### src/rtl/cpu_bus_responder_pkg.sv
// rtl/cpu_bus_responder_pkg.sv - shared encodings for the CPU bus responder
package cpu_bus_responder_pkg;

    typedef enum logic [1:0] {
        ST_IDLE    = 2'd0,
        ST_WAIT    = 2'd1,
        ST_ACK     = 2'd2,
        ST_RELEASE = 2'd3
    } state_t;

    // Active DSACK lines per port size; bit 0 = DSACK1, bit 1 = DSACK0
    localparam logic [1:0] DSACK_16 = 2'b01;
    localparam logic [1:0] DSACK_32 = 2'b11;

    localparam int MAX_WAIT_STATES = 15;
    localparam int MIN_SYNC_STAGES = 2;

    // Keep the wait-state load inside the 4-bit counter range
    function automatic logic [3:0] clamp_wait(input int ws);
        if (ws < 0)
            return 4'd0;
        else if (ws > MAX_WAIT_STATES)
            return 4'(MAX_WAIT_STATES);
        else
            return 4'(ws);
    endfunction

endpackage

### src/rtl/cpu_bus_responder_bus_sync.sv
// rtl/cpu_bus_responder_bus_sync.sv - multi-stage synchroniser with preset to 1
module bus_sync #(
    parameter int STAGES = 2
) (
    input  logic clk,
    input  logic rst,
    input  logic d,
    output logic q
);

    logic [STAGES-1:0] sr;

    // Shift the asynchronous strobe through the chain; idle level is high
    always_ff @(posedge clk or posedge rst) begin
        if (rst)
            sr <= '1;
        else
            sr <= {sr[STAGES-2:0], d};
    end

    assign q = sr[STAGES-1];

endmodule

### src/rtl/cpu_bus_responder.sv
// rtl/cpu_bus_responder.sv - 68030-style register-space bus responder
import cpu_bus_responder_pkg::*;

module cpu_bus_responder #(
    parameter int WAIT_STATES = 2,
    parameter bit PORT32      = 1'b0,
    parameter int SYNC_STAGES = 2
) (
    input  logic SCLK,
    input  logic RST,
    input  logic AS_,
    input  logic DS_,
    input  logic RW,
    input  logic CS,
    output logic DSACK0_,
    output logic DSACK1_,
    output logic DSACK_OE,
    output logic RD_STB,
    output logic WR_STB,
    output logic BUSY
);

    localparam int         SYNC_N    = (SYNC_STAGES < MIN_SYNC_STAGES) ? MIN_SYNC_STAGES : SYNC_STAGES;
    localparam logic [3:0] WAIT_LOAD = clamp_wait(WAIT_STATES);
    localparam logic [1:0] ACK_CODE  = PORT32 ? DSACK_32 : DSACK_16;

    state_t     state;
    logic [3:0] wait_cnt;
    logic       dir_read;
    logic       as_s;
    logic       ds_s;

    bus_sync #(.STAGES(SYNC_N)) u_as_sync (
        .clk (SCLK),
        .rst (RST),
        .d   (AS_),
        .q   (as_s)
    );

    bus_sync #(.STAGES(SYNC_N)) u_ds_sync (
        .clk (SCLK),
        .rst (RST),
        .d   (DS_),
        .q   (ds_s)
    );

    // Bus cycle sequencer: qualify, wait, acknowledge, then precharge and release
    always_ff @(posedge SCLK or posedge RST) begin
        if (RST) begin
            state    <= ST_IDLE;
            wait_cnt <= 4'd0;
            dir_read <= 1'b0;
            DSACK0_  <= 1'b1;
            DSACK1_  <= 1'b1;
            DSACK_OE <= 1'b0;
            RD_STB   <= 1'b0;
            WR_STB   <= 1'b0;
            BUSY     <= 1'b0;
        end else begin
            RD_STB <= 1'b0;
            WR_STB <= 1'b0;
            case (state)
                ST_IDLE: begin
                    // Writes are held off until the data strobe says the bus data is valid
                    if (!as_s && CS && (RW || !ds_s)) begin
                        state    <= ST_WAIT;
                        wait_cnt <= WAIT_LOAD;
                        dir_read <= RW;
                        RD_STB   <= RW;
                        BUSY     <= 1'b1;
                    end
                end
                ST_WAIT: begin
                    if (as_s) begin
                        state <= ST_IDLE;
                        BUSY  <= 1'b0;
                    end else if (wait_cnt == 4'd0) begin
                        state    <= ST_ACK;
                        DSACK1_  <= ~ACK_CODE[0];
                        DSACK0_  <= ~ACK_CODE[1];
                        DSACK_OE <= 1'b1;
                        WR_STB   <= ~dir_read;
                    end else begin
                        wait_cnt <= wait_cnt - 4'd1;
                    end
                end
                ST_ACK: begin
                    // Drive DSACK high for one clock before tri-stating the pads
                    if (as_s) begin
                        state   <= ST_RELEASE;
                        DSACK1_ <= 1'b1;
                        DSACK0_ <= 1'b1;
                    end
                end
                ST_RELEASE: begin
                    state    <= ST_IDLE;
                    DSACK_OE <= 1'b0;
                    BUSY     <= 1'b0;
                end
                default: begin
                    state <= ST_IDLE;
                end
            endcase
        end
    end

endmodule

### config.mk
export PLATFORM = ihp-sg13g2
export DESIGN_NAME = cpu_bus_responder
export DESIGN_NICKNAME = d
export VERILOG_FILES = /design/src/rtl/cpu_bus_responder_pkg.sv /design/src/rtl/cpu_bus_responder_bus_sync.sv /design/src/rtl/cpu_bus_responder.sv
export SDC_FILE = /design/constraint.sdc
export NUM_CORES = 1
export LEC_CHECK = 0
export ABC_AREA = 1
export BUFFER_PORTS_ARGS = -buffer_cell sg13g2_buf_2
export CAP_MARGIN = 30
export CORE_AREA = 18 18 81 84
export CTS_CLUSTER_DIAMETER = 30
export DETAILED_ROUTE_END_ITERATION = 16
export DIE_AREA = 0 0 99 102
export GPL_TIMING_DRIVEN = 0
export HOLD_SLACK_MARGIN = 0.03
export MAX_ROUTING_LAYER = Metal4
export PLACE_DENSITY = 0.59
export SYNTH_ARGS = -nofsm -noshare
export SYNTH_HDL_FRONTEND = slang
export SYNTH_SLANG_ARGS = --single-unit
### constraint.sdc
create_clock -name SCLK -period 1.8 [get_ports SCLK]
set_clock_uncertainty 0.2 [all_clocks]
set_input_delay 0.09 -clock SCLK [delete_from_list [all_inputs] [get_ports SCLK]]
set_output_delay 0.09 -clock SCLK [all_outputs]
set_load 0.01 [all_outputs]
### ihp-sg13g2_excerpts/config.mk
# Some lines of ihp-sg13g2/config.mk
# A value set with ?= is a default, which the design's own settings replace.
export DONT_USE_CELLS += \
sg13g2_lgcp_1 \
sg13g2_sighold \
sg13g2_slgcp_1 \
sg13g2_dfrbp_2
export CORE_MARGIN ?= 17.5
export PLACE_DENSITY ?= 0.65
export MIN_ROUTING_LAYER    ?= Metal2
export MAX_ROUTING_LAYER    ?= Metal5
### ihp-sg13g2_excerpts/tech.lef
# Some lines of ihp-sg13g2/lef/sg13g2_tech.lef
LAYER Metal1
  TYPE ROUTING ;
  DIRECTION HORIZONTAL ;
  PITCH 0.42 ;
  WIDTH 0.16 ;
END Metal1
LAYER Metal2
  TYPE ROUTING ;
  DIRECTION VERTICAL ;
  PITCH 0.48 ;
  WIDTH 0.20 ;
END Metal2
LAYER Metal3
  TYPE ROUTING ;
  DIRECTION HORIZONTAL ;
  PITCH 0.42 ;
  WIDTH 0.20 ;
END Metal3
LAYER Metal4
  TYPE ROUTING ;
  DIRECTION VERTICAL ;
  PITCH 0.48 ;
  WIDTH 0.20 ;
END Metal4
LAYER Metal5
  TYPE ROUTING ;
  DIRECTION HORIZONTAL ;
  PITCH 0.42 ;
  WIDTH 0.20 ;
END Metal5
# Some lines of ihp-sg13g2/lef/sg13g2_stdcell.lef
SITE CoreSite
  CLASS CORE ;
  SIZE 0.48 BY 3.78 ;
END CoreSite
### ihp-sg13g2_excerpts/setRC.tcl
# Some lines of ihp-sg13g2/setRC.tcl
# Resistance in kohm and capacitance in pF, per um of wire. Final timing uses extracted values instead.
set_layer_rc -layer Metal2 -resistance 2.53519E-03 -capacitance 1.69121E-04
set_layer_rc -layer Metal3 -resistance 1.54329E-03 -capacitance 1.82832E-04
set_layer_rc -layer Metal4 -resistance 6.31424E-04 -capacitance 1.66454E-04
set_layer_rc -layer Metal5 -resistance 6.84051E-04 -capacitance 8.57431E-05
set_wire_rc -signal -resistance 2.07259E-03 -capacitance 1.73072E-04
set_wire_rc -clock -resistance 2.48603E-03 -capacitance 1.44812E-04
### ihp-sg13g2_excerpts/cells.lib
/* An excerpt, not the whole library; the values are those that the flow read. Cells: for some kinds
   of gate, the type with the most total area after synthesis of run 1. Some cells of the worst
   setup path after layout of run 1 are included. Some of that path's arcs have their delay table,
   with only the index points near the path's slews and loads. Where several tables fit an arc's
   edges, the slowest sets its delay; tables that set no delay on this path are left out. Other
   cells, attributes and tables are omitted. */
/* ihp-sg13g2/lib/sg13g2_stdcell_typ_1p20V_25C.lib */
library (sg13g2_stdcell_typ_1p20V_25C) {
  delay_model : table_lookup;
  capacitive_load_unit (1,pf);
  leakage_power_unit : "1pW";
  time_unit : "1ns";
  voltage_unit : "1V";
  input_threshold_pct_fall : 50;
  input_threshold_pct_rise : 50;
  nom_temperature : 25;
  nom_voltage : 1.2;
  output_threshold_pct_fall : 50;
  output_threshold_pct_rise : 50;
  slew_lower_threshold_pct_fall : 20;
  slew_lower_threshold_pct_rise : 20;
  slew_upper_threshold_pct_fall : 80;
  slew_upper_threshold_pct_rise : 80;
  operating_conditions (sg13g2_stdcell_typ_1p20V_25C) {
    process : 1;
    temperature : 25;
    voltage : 1.2;
  }
  lu_table_template (TIMING_DELAY_7x7ds1) {
    variable_1 : input_net_transition;
    variable_2 : total_output_net_capacitance;
  }
  cell (sg13g2_buf_2) {
    area : 9.072;
    pin (X) {
      direction : "output";
      function : "A";
      timing () {
        related_pin : "A";
        timing_sense : positive_unate;
        timing_type : combinational;
        cell_rise (TIMING_DELAY_7x7ds1) {
          index_1 ("0.0186, 0.0966, 0.174");
          index_2 ("0.001, 0.0468");
          values ( \
            "0.0560683, 0.126202", \
            "0.0935084, 0.164723", \
            "0.117733, 0.190429" \
          );
        }
      }
    }
    pin (A) {
      direction : "input";
      capacitance : 0.00261926;
    }
  }
  cell (sg13g2_dfrbpq_1) {
    area : 48.9888;
    cell_leakage_power : 510.516;
    pin (Q) {
      direction : "output";
      function : "IQ";
    }
    pin (CLK) {
      direction : "input";
      capacitance : 0.00276968;
    }
    pin (D) {
      direction : "input";
      capacitance : 0.00141962;
    }
    pin (RESET_B) {
      direction : "input";
      capacitance : 0.00508666;
    }
    ff (IQ,IQN) {
      clear : "RESET_B'";
      clocked_on : "CLK";
      next_state : "D";
    }
  }
  cell (sg13g2_inv_1) {
    area : 5.4432;
    cell_leakage_power : 63.0032;
    pin (Y) {
      direction : "output";
      function : "!(A)";
    }
    pin (A) {
      direction : "input";
      capacitance : 0.00286745;
    }
  }
  cell (sg13g2_nand2_1) {
    area : 7.2576;
    cell_leakage_power : 81.2456;
    pin (Y) {
      direction : "output";
      function : "!(A*B)";
      timing () {
        related_pin : "A";
        timing_sense : negative_unate;
        timing_type : combinational;
        cell_fall (TIMING_DELAY_7x7ds1) {
          index_1 ("0.0186, 0.0966, 0.174, 0.3294");
          index_2 ("0.001, 0.0234");
          values ( \
            "0.0301493, 0.124142", \
            "0.0529312, 0.165599", \
            "0.0657727, 0.201198", \
            "0.083334, 0.257155" \
          );
        }
      }
    }
    pin (A) {
      direction : "input";
      capacitance : 0.00288593;
    }
    pin (B) {
      direction : "input";
      capacitance : 0.00297812;
    }
  }
  cell (sg13g2_nor2_1) {
    area : 7.2576;
    cell_leakage_power : 82.9235;
    pin (Y) {
      direction : "output";
      function : "!(A+B)";
      timing () {
        related_pin : "B";
        timing_sense : negative_unate;
        timing_type : combinational;
        cell_rise (TIMING_DELAY_7x7ds1) {
          index_1 ("0.0186, 0.0966, 0.174");
          index_2 ("0.001, 0.0234");
          values ( \
            "0.0354437, 0.167884", \
            "0.0583183, 0.203188", \
            "0.0706742, 0.236449" \
          );
        }
      }
    }
    pin (A) {
      direction : "input";
      capacitance : 0.00304068;
    }
    pin (B) {
      direction : "input";
      capacitance : 0.00291906;
    }
  }
  cell (sg13g2_o21ai_1) {
    area : 9.072;
    cell_leakage_power : 126.64;
    pin (Y) {
      direction : "output";
      function : "!((A1+A2)*B1)";
      timing () {
        related_pin : "B1";
        timing_sense : negative_unate;
        timing_type : combinational;
        when : "(!A1 * A2)";
        cell_rise (TIMING_DELAY_7x7ds1) {
          index_1 ("0.0186, 0.0966, 0.174");
          index_2 ("0.001, 0.0234");
          values ( \
            "0.0262113, 0.103863", \
            "0.049992, 0.147256", \
            "0.0625123, 0.18345" \
          );
        }
      }
    }
    pin (A1) {
      direction : "input";
      capacitance : 0.00337155;
    }
    pin (A2) {
      direction : "input";
      capacitance : 0.0033406;
    }
    pin (B1) {
      direction : "input";
      capacitance : 0.00320963;
    }
  }
}
-- The excerpt's cells in the synthesized netlist of run 1
- instances and area (cell ; count ; area of all instances (sq um)):
    dfrbpq_1 ; 16 ; 783.8
    nand2_1 ; 17 ; 123.4
    nor2_1 ; 10 ; 72.6
    inv_1 ; 11 ; 59.9
    o21ai_1 ; 5 ; 45.4
    other types (9) ; 20 ; 192.3
    total ; 79 ; 1277.3

-- Cell delays on the worst setup path of the routed design of run 1
With extracted wires. A load is pins plus wire; the timer also models wire resistance, so a delay can differ from the table's value at that load.
- kind: input port to flip-flop
- input arrival: 0.0900 ns
- arcs (cell ; timing arc ; edges ; input wire delay (ns) ; slew at the input (ns) ; load (pF) ; cell delay (ns) ; output arrival (ns)):
    dlygate4sd3_1 ; A->X ; rise->rise ; 0.0000 ; 0.0000 ; 0.0043 ; 0.3468 ; 0.4368
    buf_2 ; A->X ; rise->rise ; 0.0000 ; 0.0390 ; 0.0084 ; 0.0772 ; 0.5141
    nor2_1 ; A->Y ; rise->fall ; 0.0001 ; 0.0292 ; 0.0043 ; 0.0366 ; 0.5508
    nor2_1 ; B->Y ; fall->rise ; 0.0000 ; 0.0255 ; 0.0041 ; 0.0559 ; 0.6067
    nand2_1 ; A->Y ; rise->fall ; 0.0000 ; 0.0524 ; 0.0173 ; 0.1141 ; 0.7209
    nor2_1 ; B->Y ; fall->rise ; 0.0001 ; 0.1108 ; 0.0129 ; 0.1397 ; 0.8606
    nand2_1 ; A->Y ; rise->fall ; 0.0001 ; 0.1317 ; 0.0076 ; 0.0950 ; 0.9558
    o21ai_1 ; B1->Y ; fall->rise ; 0.0000 ; 0.0713 ; 0.0030 ; 0.0502 ; 1.0060
- arrival time: 1.0060 ns
- required time: 1.6541 ns
- slack: 0.6481 ns

==> results of run 1 <==
-- final cells by class --
cell class | count | area [um2]
sequential | 16 | 784
multi-input combinational | 50 | 419
fill | 266 | 2500
timing repair buffer | 17 | 187
buffer | 1 | 7.26
tie | 1 | 7.26
clock buffer | 5 | 45.4
inverter | 11 | 59.9
-- per-stage QoR --
| step | power, uW | instances | cell area, um2 | hold slack [ns] | setup slack, ns |
|---|---|---|---|---|---|
| 6_report | 984 | 101 | 1510 | 0.0568 | 0.648 |
| 5_1_grt | 1040 | 101 | 1510 | 0.0730 | 0.597 |
| 4_1_cts | 991 | 101 | 1510 | 0.0605 | 0.654 |
| 3_5_place_dp | 858 | 91 | 1380 | -0.0129 | 0.708 |
| 3_3_place_gp | 852 | 89 | 1370 | -0.0159 | 0.735 |
| 2_1_floorplan | 790 | 79 | 1280 | -0.0592 | 0.843 |
-- worst max-delay path, cell delays in order --
cell	delay (ns)
dlygate4sd3_1	0.35
buf_2	0.08
nor2_1	0.04
nor2_1	0.06
nand2_1	0.11
nor2_1	0.14
nand2_1	0.10
o21ai_1	0.05
-- synth_stat cells --
| cell type | count | area [um2] |
|---|---|---|
| buf_1 | 1 | 7.26 |
| nand3b_1 | 1 | 12.7 |
| o21ai_1 | 5 | 45.4 |
| nand2_1 | 17 | 123 |
| nand2_2 | 2 | 21.8 |
| nor2b_1 | 1 | 9.07 |
| dfrbpq_1 | 16 | 784 |
| nand3_1 | 8 | 72.6 |
| inv_1 | 11 | 59.9 |
| tiehi | 1 | 7.26 |
| nand2b_1 | 3 | 27.2 |
| a21oi_1 | 2 | 18.1 |
| nor2_1 | 10 | 72.6 |
| nor3_2 | 1 | 16.3 |
-- final timing paths --
kind / end / slack (ns)
min: WR_STB$_DFF_PP0_ / 0.06
min in group asynchronous: wait_cnt[3]$_DFFE_PP0P_ / 0.17
max reg2reg: DSACK_OE$_DFFE_PP0P_ / 0.70
max in group asynchronous: WR_STB$_DFF_PP0_ / 1.20
min reg2reg: WR_STB$_DFF_PP0_ / 0.06
max: dir_read$_DFFE_PP0P_ / 0.65
-- what timing repair did --
item / 4_1_cts / 5_1_grt
hold buffers: 5 / 0
endpoints found under the hold margin: 6 / 0
setup endpoints to repair: 0 / 0
-- placed cells by master (no fill, tap or decap) --
master	n
tiehi	1
nand2b_1	3
buf_2	15
nor2b_1	1
dlygate4sd3_1	5
o21ai_1	5
a21oi_1	2
nand2_1	17
nor3_2	1
inv_1	11
nand3_1	8
buf_1	3
dfrbpq_1	16
nand2_2	2
nor2_1	10
nand3b_1	1
-- power groups by stage --
| stage | clock, uW | sequential [uW] | combinational (uW) |
|---|---|---|---|
| after detailed placement | 0 | 660 | 198 |
| after floorplan | 0 | 656 | 134 |
| after global placement | 0 | 659 | 193 |
| final | 129 | 653 | 202 |
| after global routing | 143 | 660 | 235 |
| after CTS | 132 | 654 | 205 |
-- flip-flops by register name, summed over array words and instances (netlist names) --
register / count
wait_cnt: 4
state: 2
u_as_sync.sr: 2
u_ds_sync.sr: 2
BUSY: 1
DSACK1_: 1
DSACK_OE: 1
RD_STB: 1
WR_STB: 1
dir_read: 1
-- routing by layer --
metal   vias to the layer above  track usage
Metal5                        -            -
Metal4                        0            0
Metal3                        0       0.0438
Metal2                      216       0.0762
Metal1                      301            -
-- cell families after synthesis --
logic type | after synthesis | share of synthesized area
buf+inv | 12 | 0.0526
other cells | 1 | 0.00568
compound gates | 7 | 0.0497
flops | 16 | 0.614
simple gates | 43 | 0.278
==> key figures, run 1 <==
Pwr
  • Seq pwr share: 0.664
  • Part of the power in the clock network: 0.131
  • P_int: 750 uW
  • Lkg Pwr: 0.161 uW
  • Pwr dens: 652 nW/um2
  • Maximum VDD drop: 2.31 mV
  • Net Sw Frac: 0.238
  • Gate power share: 0.205
  • Switching pwr: 234 uW

Job
  • Max-Cap Viols: 0

Die
  • Die height: 102 um
  • Taps Inserted: 0
  • Core area: 4010 um2
  • Rows: 17
  • Starting Density: 0.319
  • Die area: 10100 um2
  • Die Span X: 99 um
  • IO Count: 12

Setup path
  • Crit-path max FO: 4
  • Critical Path Sink Type: flop
  • Crit. Startpoint: RW
  • Crit start category: primary input
  • Kind of critical path: primary input to flop
  • Worst reg2reg path startpoint: wait_cnt[0]$_DFFE_PP0P_
  • Reg2Reg Depth: 5
  • Crit path DAT: 1.01 ns
  • Worst EP required: 1.65 ns

Global route
  • Vias in the first global route: 534
  • Total Routing Usage GR: 0.0403
  • Initial antenna violation count: 0
  • First-pass GRT wire length: 3000 um
  • GR Overflow Total: 0
  • Largest net degree at the start of global routing: 9

Layout
  • Syn-to-layout area delta: 18.2%
  • Net count, final: 109
  • Share of cells above drive strength 1: 0.178
  • Final core utilization: 0.376
  • Ant diodes: 0

Detailed routing
  • Metal4 wire length: 0 um
  • Starting DRT DRC Count: 22
  • Top layer used by detailed routing: Metal3
  • Drt drc: 0
  • Metal3 routed wirelength: 805 um
  • Routed WL: 1790 um
  • Vias per cell: 5.12
  • Via count: 517
  • Metal2 wire length: 986 um
  • Post-DRT Antenna Nets: 0
  • Wire per inst: 17.7 um
  • Drt first pass iters: 4

Timing
  • Tcrit/Tclk final: 0.640
  • Max-fanout violation count: 0
  • Fin. Hold Viols: 0
  • Worst rel slew slack: 0.910
  • Maximum clock rate: 0.868 GHz
  • RSZ-0062 raised after global routing: no
  • Final Setup Violations: 0
  • Crit path time final: 1.15 ns
  • Worst-Margin Slew: 0.225 ns
  • Max Slew Vio Count: 0
  • Setup TNS: 0 ns

Min path
  • Hold path start: dir_read$_DFFE_PP0P_
  • WHS Path Cells: 1
  • Hold Crit Class: flop to flop

Clocking
  • Post-CTS Setup Bufs: 0
  • Clk Latency, worst-skew pair: 0.18 ns
  • Root Buffer: buf_2
  • CTS tree: done
  • Post-CTS resize count: 0
  • Clk slew on worst S/H paths: 0.05 ns
  • CTS buffer count: 5
  • Clock sink total: 16
  • Clk buf depth: 2
  • Max H-tree Level: 2

Placed design
  • PortBufs: 10
  • Detailed placement HPWL: 1350 um
  • RePlAce Congestion: 0.586

Logic synthesis
  • Post-synthesis net count: 85
  • Ys Warns: 1
  • Post-Syn Area: 1280 um2
  • Synth Register Bits: 16
  • Sequential area share after synthesis: 0.614
  • Avg Cell Area, Syn: 16.2 um2
  • Post-synth cell types: 14
  • Synth Instances: 79

Run status
  • Status: completed
No activity file was read; power rests on OpenSTA's default activity.
==> run 2, diff against run 1 <==
Settings changed: PLACE_DENSITY 0.59 to 0.61.
Clock period 1.8 ns to 1 ns, I/O delays scaled along.
==> key figures, run 2 (synthesized netlist as in run 1, its figures left out) <==
Layout
  • Syn-to-layout area delta: 28.0%
  • Ant diodes: 0
  • Largest register FFs: 4
  • Net count, final: 122
  • Final core utilization: 0.408
  • Largest reg by FF count: wait_cnt
  • Share of cells above drive strength 1: 0.281
  • Post-layout instance area: 1630 um2
  • Commonest cells after routing, fill and taps aside: buf_1 (16), buf_2 (16), nand2_1 (13)

Setup path
  • Critical Path Sink Type: flop
  • Reg2Reg Depth: 7
  • Crit-path max FO: 5
  • Kind of critical path: flop to flop
  • Worst EP required: 0.87 ns
  • CP peak stage delay: 0.21 ns
  • CP Cell Sequence: inv_4, nand3_1, buf_1, nand2_2, nand2_2, nand2_1, nand2_1
  • Crit path DAT: 0.90 ns
  • Crit start category: flop
  • Critical-path top delay cell: dfrbpq_2

Global route
  • Initial antenna violation count: 0
  • First-pass GRT wire length: 3460 um
  • Vias in the first global route: 609
  • GR Overflow Total: 0
  • Total Routing Usage GR: 0.0464
  • Largest net degree at the start of global routing: 9

Clocking
  • CTS tree: done
  • Clock sink total: 16
  • Hold_buf cts: 4
  • Clk Latency, worst-skew pair: 0.18 ns
  • Max H-tree Level: 2
  • Clk slew on worst S/H paths: 0.04 ns
  • Root Buffer: buf_2
  • Clk buf depth: 2
  • CTS buffer count: 5

Pwr
  • Switching pwr: 473 uW
  • Gate power share: 0.260
  • Pwr dens: 1170 nW/um2
  • P_int: 1430 uW
  • Net Sw Frac: 0.248
  • Lkg Pwr: 0.157 uW
  • Seq pwr share: 0.621
  • Part of the power in the clock network: 0.119
  • Maximum VDD drop: 5.94 mV

Run status
  • Status: finished, violations left
  • Failing checks: hold timing, setup timing

Timing
  • Maximum clock rate: 0.967 GHz
  • Max-fanout violation count: 0
  • Post-route setup slack: -0.0346 ns
  • Final Setup Violations: 3
  • RSZ-0062 raised after global routing: yes
  • Tcrit/Tclk final: 1.03
  • Max Slew Vio Count: 0
  • Crit path time final: 1.03 ns
  • Worst-Margin Slew: 0.216 ns
  • Worst rel slew slack: 0.914
  • Hold slack: -0.170 ns
  • Fin. Hold Viols: 2

Job
  • Max-Cap Viols: 0

Detailed routing
  • Drt first pass iters: 4
  • Wire per inst: 17.7 um
  • Routed WL: 2020 um
  • Drt drc: 0
  • Starting DRT DRC Count: 45
  • Vias per cell: 5.09
  • Via count: 580
  • Post-DRT Antenna Nets: 0

Placed design
  • Place WS: -0.0897 ns
  • Detailed placement HPWL: 1320 um
  • PortBufs: 10
  • RePlAce Congestion: 0.575
  • Placement Cell Area: 1380 um2

Die
  • Die Span X: 99 um
  • Starting Density: 0.319
  • Taps Inserted: 0
  • Core area: 4010 um2
  • Rows: 17
  • IO Count: 12
  • Die area: 10100 um2
  • Die height: 102 um

Min path
  • Hold Crit Class: primary input to flop
  • WHS Path Cells: 3
==> run 2: worst paths after layout <==
kind                       slack, ns                       to                  from
min in group asynchronous       0.12  wait_cnt[1]$_DFFE_PP0P_                   RST
min                            -0.17         RD_STB$_DFF_PP0_                    RW
min reg2reg                     0.05         WR_STB$_DFF_PP0_  dir_read$_DFFE_PP0P_
max reg2reg                    -0.03  wait_cnt[2]$_DFFE_PP0P_  state[1]$_DFFE_PP0P_
max                            -0.03  wait_cnt[2]$_DFFE_PP0P_  state[1]$_DFFE_PP0P_
max in group asynchronous       0.45  wait_cnt[2]$_DFFE_PP0P_                   RST
==> run 2: routing by layer <==
metal | up-vias | share of wire | GRT usage | wire length, um
Metal1 | 329 | - | - | -
Metal4 | 0 | 0.015 | 0 | 31
Metal5 | - | 0 | - | 0
Metal2 | 245 | 0.55 | 0.0813 | 1110
Metal3 | 6 | 0.43 | 0.0554 | 879
==> run 2: layout make-up <==
type                            instances  area, um2
Multi-Input combinational cell         50        441
Tie cell                                1       7.26
Sequential cell                        16        793
Inverter                               11       67.1
Buffer                                  1       7.26
Fill cell                             249       2380
Timing Repair Buffer                   30        274
Clock buffer                            5       45.4
==> run 2: what timing repair did <==
action / CTS / global route
endpoints found under the hold margin: 8 / 4
gates cloned: 0 / 0
pin swaps: 2 / 4
setup buffers: 6 / 10
endpoints found under the setup margin: 10 / 12
gates resized for setup: 7 / 7
==> run 2: worst max-delay path, delay by kind of cell (launching register included) <==
kind,cells,cell delay [ns]
buf+inv,2,0.15
simple gates,5,0.37
flops,1,0.21
==> run 2: power groups by stage <==
stage                     combinational [uW]  sequential, uW  clock, uW
final                                    496            1180        227
after floorplan                          242            1180          0
after global placement                   345            1190          0
after detailed placement                 356            1190          0
after CTS                                402            1190        240
after global routing                     562            1190        270
==> run 2: through the flow <==
stage / instances / total power (uW) / setup TNS, ns
global route: 114 / 2030 / -0.608
global placement: 89 / 1530 / -0.317
finish: 114 / 1900 / -0.0856
detailed placement: 91 / 1540 / -0.408
floorplan: 79 / 1420 / 0
CTS: 106 / 1830 / 0
==> run 3, diff against run 2 <==
Settings changed: CTS_BUF_LIST from default to sg13g2_buf_8, CTS_CLUSTER_DIAMETER 30 to 80, PLACE_DENSITY 0.61 to default.
==> key figures, run 3 (synthesized netlist as in run 1, its figures left out) <==
Die
  • Die height: 102 um
  • Die area: 10100 um2
  • IO Count: 12
  • Rows: 17
  • Taps Inserted: 0
  • Core area: 4010 um2
  • Die Span X: 99 um
  • Starting Density: 0.319

Detailed routing
  • Metal4 wire length: 30 um
  • Top layer used by detailed routing: Metal4
  • Via count: 591
  • Wire per inst: 19.5 um
  • Vias per cell: 5.01
  • Drt drc: 0
  • Metal3 routed wirelength: 884 um
  • Metal2 wire length: 1380 um
  • Post-DRT Antenna Nets: 0
  • Drt first pass iters: 4
  • Starting DRT DRC Count: 33
  • Routed WL: 2300 um

Pwr
  • Pwr dens: 1270 nW/um2
  • Lkg Pwr: 0.146 uW
  • Maximum VDD drop: 5.62 mV

Setup path
  • Crit path DAT: 0.83 ns
  • Crit start category: flop
  • CP peak stage delay: 0.20 ns
  • Critical Path Sink Type: flop
  • Kind of critical path: flop to flop
  • Most common cell on crit path: nand2_2
  • Crit-path max FO: 6
  • Critical-path top delay cell: dfrbpq_2
  • Reg2Reg Setup Slack: -0.008 ns
  • Worst EP required: 0.82 ns
  • CP Cell Sequence: nor3_2, nand3_1, buf_4, nand2_2, nand2_2, nand2_2

Placed design
  • Detailed placement HPWL: 1470 um
  • Placed Instances: 91
  • Place WS: -0.0690 ns
  • PortBufs: 10
  • RePlAce Congestion: 0.571

Layout
  • Syn-to-layout area delta: 39.1%
  • Commonest non-fill, non-tap cell in the layout: buf_1
  • Largest register FFs: 4
  • Largest reg by FF count: wait_cnt
  • Net count, final: 126
  • Fin cells: 118
  • Fill count: 261
  • Share of cells above drive strength 1: 0.314
  • Final core utilization: 0.443
  • Ant diodes: 0
  • Commonest cells after routing, fill and taps aside: buf_1 (17), buf_2 (11), dfrbpq_1 (10), inv_1 (10), nand2_1 (10)

Clocking
  • CTS buffer count: 5
  • Clk buf depth: 2
  • CTS tree: done
  • Max H-tree Level: 2
  • Clk slew on worst S/H paths: 0.02 ns
  • Clock sink total: 16
  • Root Buffer: buf_8
  • Clk Latency, worst-skew pair: 0.14 ns

Global route
  • Total Routing Usage GR: 0.0465
  • Initial antenna violation count: 0
  • First-pass GRT wire length: 3290 um
  • Vias in the first global route: 560
  • GR Overflow Total: 0
  • Largest net degree at the start of global routing: 9

Job
  • Max-Cap Viols: 0

Timing
  • Max-fanout violation count: 0
  • RSZ-0062 raised after global routing: yes
  • Worst-Margin Slew: 0.231 ns
  • Maximum clock rate: 0.992 GHz
  • Hold slack: 0.0436 ns
  • Tcrit/Tclk final: 1.01
  • Max Slew Vio Count: 0
  • Crit path time final: 1.01 ns
  • Post-route setup slack: -0.00807 ns
  • Final Setup Violations: 3
  • Fin. Hold Viols: 0
  • Worst rel slew slack: 0.908

Run status
  • Status: finished, violations left
  • Failing checks: setup timing

Min path
  • Hold Crit Class: flop to flop
-- run 3: final cells by class --
| cell class | count | area, um2 | area share |
|---|---|---|---|
| flip-flops and latches | 16 | 795 | 0.447 |
| multi-input cells | 50 | 455 | 0.256 |
| plain buffers | 1 | 7.26 | 0.00409 |
| repair buffers | 34 | 328 | 0.185 |
| clock buffers | 5 | 118 | 0.0664 |
| inverters | 11 | 65.3 | 0.0368 |
| tie cells | 1 | 7.26 | 0.00409 |
-- run 3: worst paths after layout --
path	from	endpoint	cells after the start
max	wait_cnt[0]$_DFFE_PP0P_	wait_cnt[2]$_DFFE_PP0P_	6
min	dir_read$_DFFE_PP0P_	WR_STB$_DFF_PP0_	1
max reg2reg	wait_cnt[0]$_DFFE_PP0P_	wait_cnt[2]$_DFFE_PP0P_	6
min reg2reg	dir_read$_DFFE_PP0P_	WR_STB$_DFF_PP0_	1
max in group asynchronous	RST	wait_cnt[2]$_DFFE_PP0P_	4
min in group asynchronous	RST	wait_cnt[0]$_DFFE_PP0P_	3
-- run 3: where the power goes --
part           switching [uW]  internal (uW)
clock network             175            367
registers                90.1           1110
logic                     274            247
-- run 3: layer usage --
layer	vias up	GRT usage
Metal4	0	0
Metal2	247	0.0936
Metal3	7	0.0461
Metal1	337	-
Metal5	-	-
-- run 3: timing repair --
action / in CTS / in global routing
gates resized for setup: 6 / 13
pin swaps: 2 / 9
setup buffers: 3 / 13
endpoints found under the setup margin: 9 / 11
hold buffers: 6 / 0
endpoints found under the hold margin: 7 / 0
-- run 3: worst max-delay path: cells and delay by family, from the launching register on --
family / cells / cell delay, ns
AND/OR/NAND/NOR: 5 / 0.37
flip-flops: 1 / 0.20
buffers and inverters: 1 / 0.12
-- run 3: metrics by stage --
stage | instance area [um2] | TNS [ns] | power, uW
floorplan | 1280 | 0 | 1420
global placement | 1370 | -0.284 | 1530
detailed placement | 1380 | -0.763 | 1550
CTS | 1640 | -0.00193 | 2150
global route | 1780 | -0.481 | 2380
finish | 1780 | -0.0201 | 2260
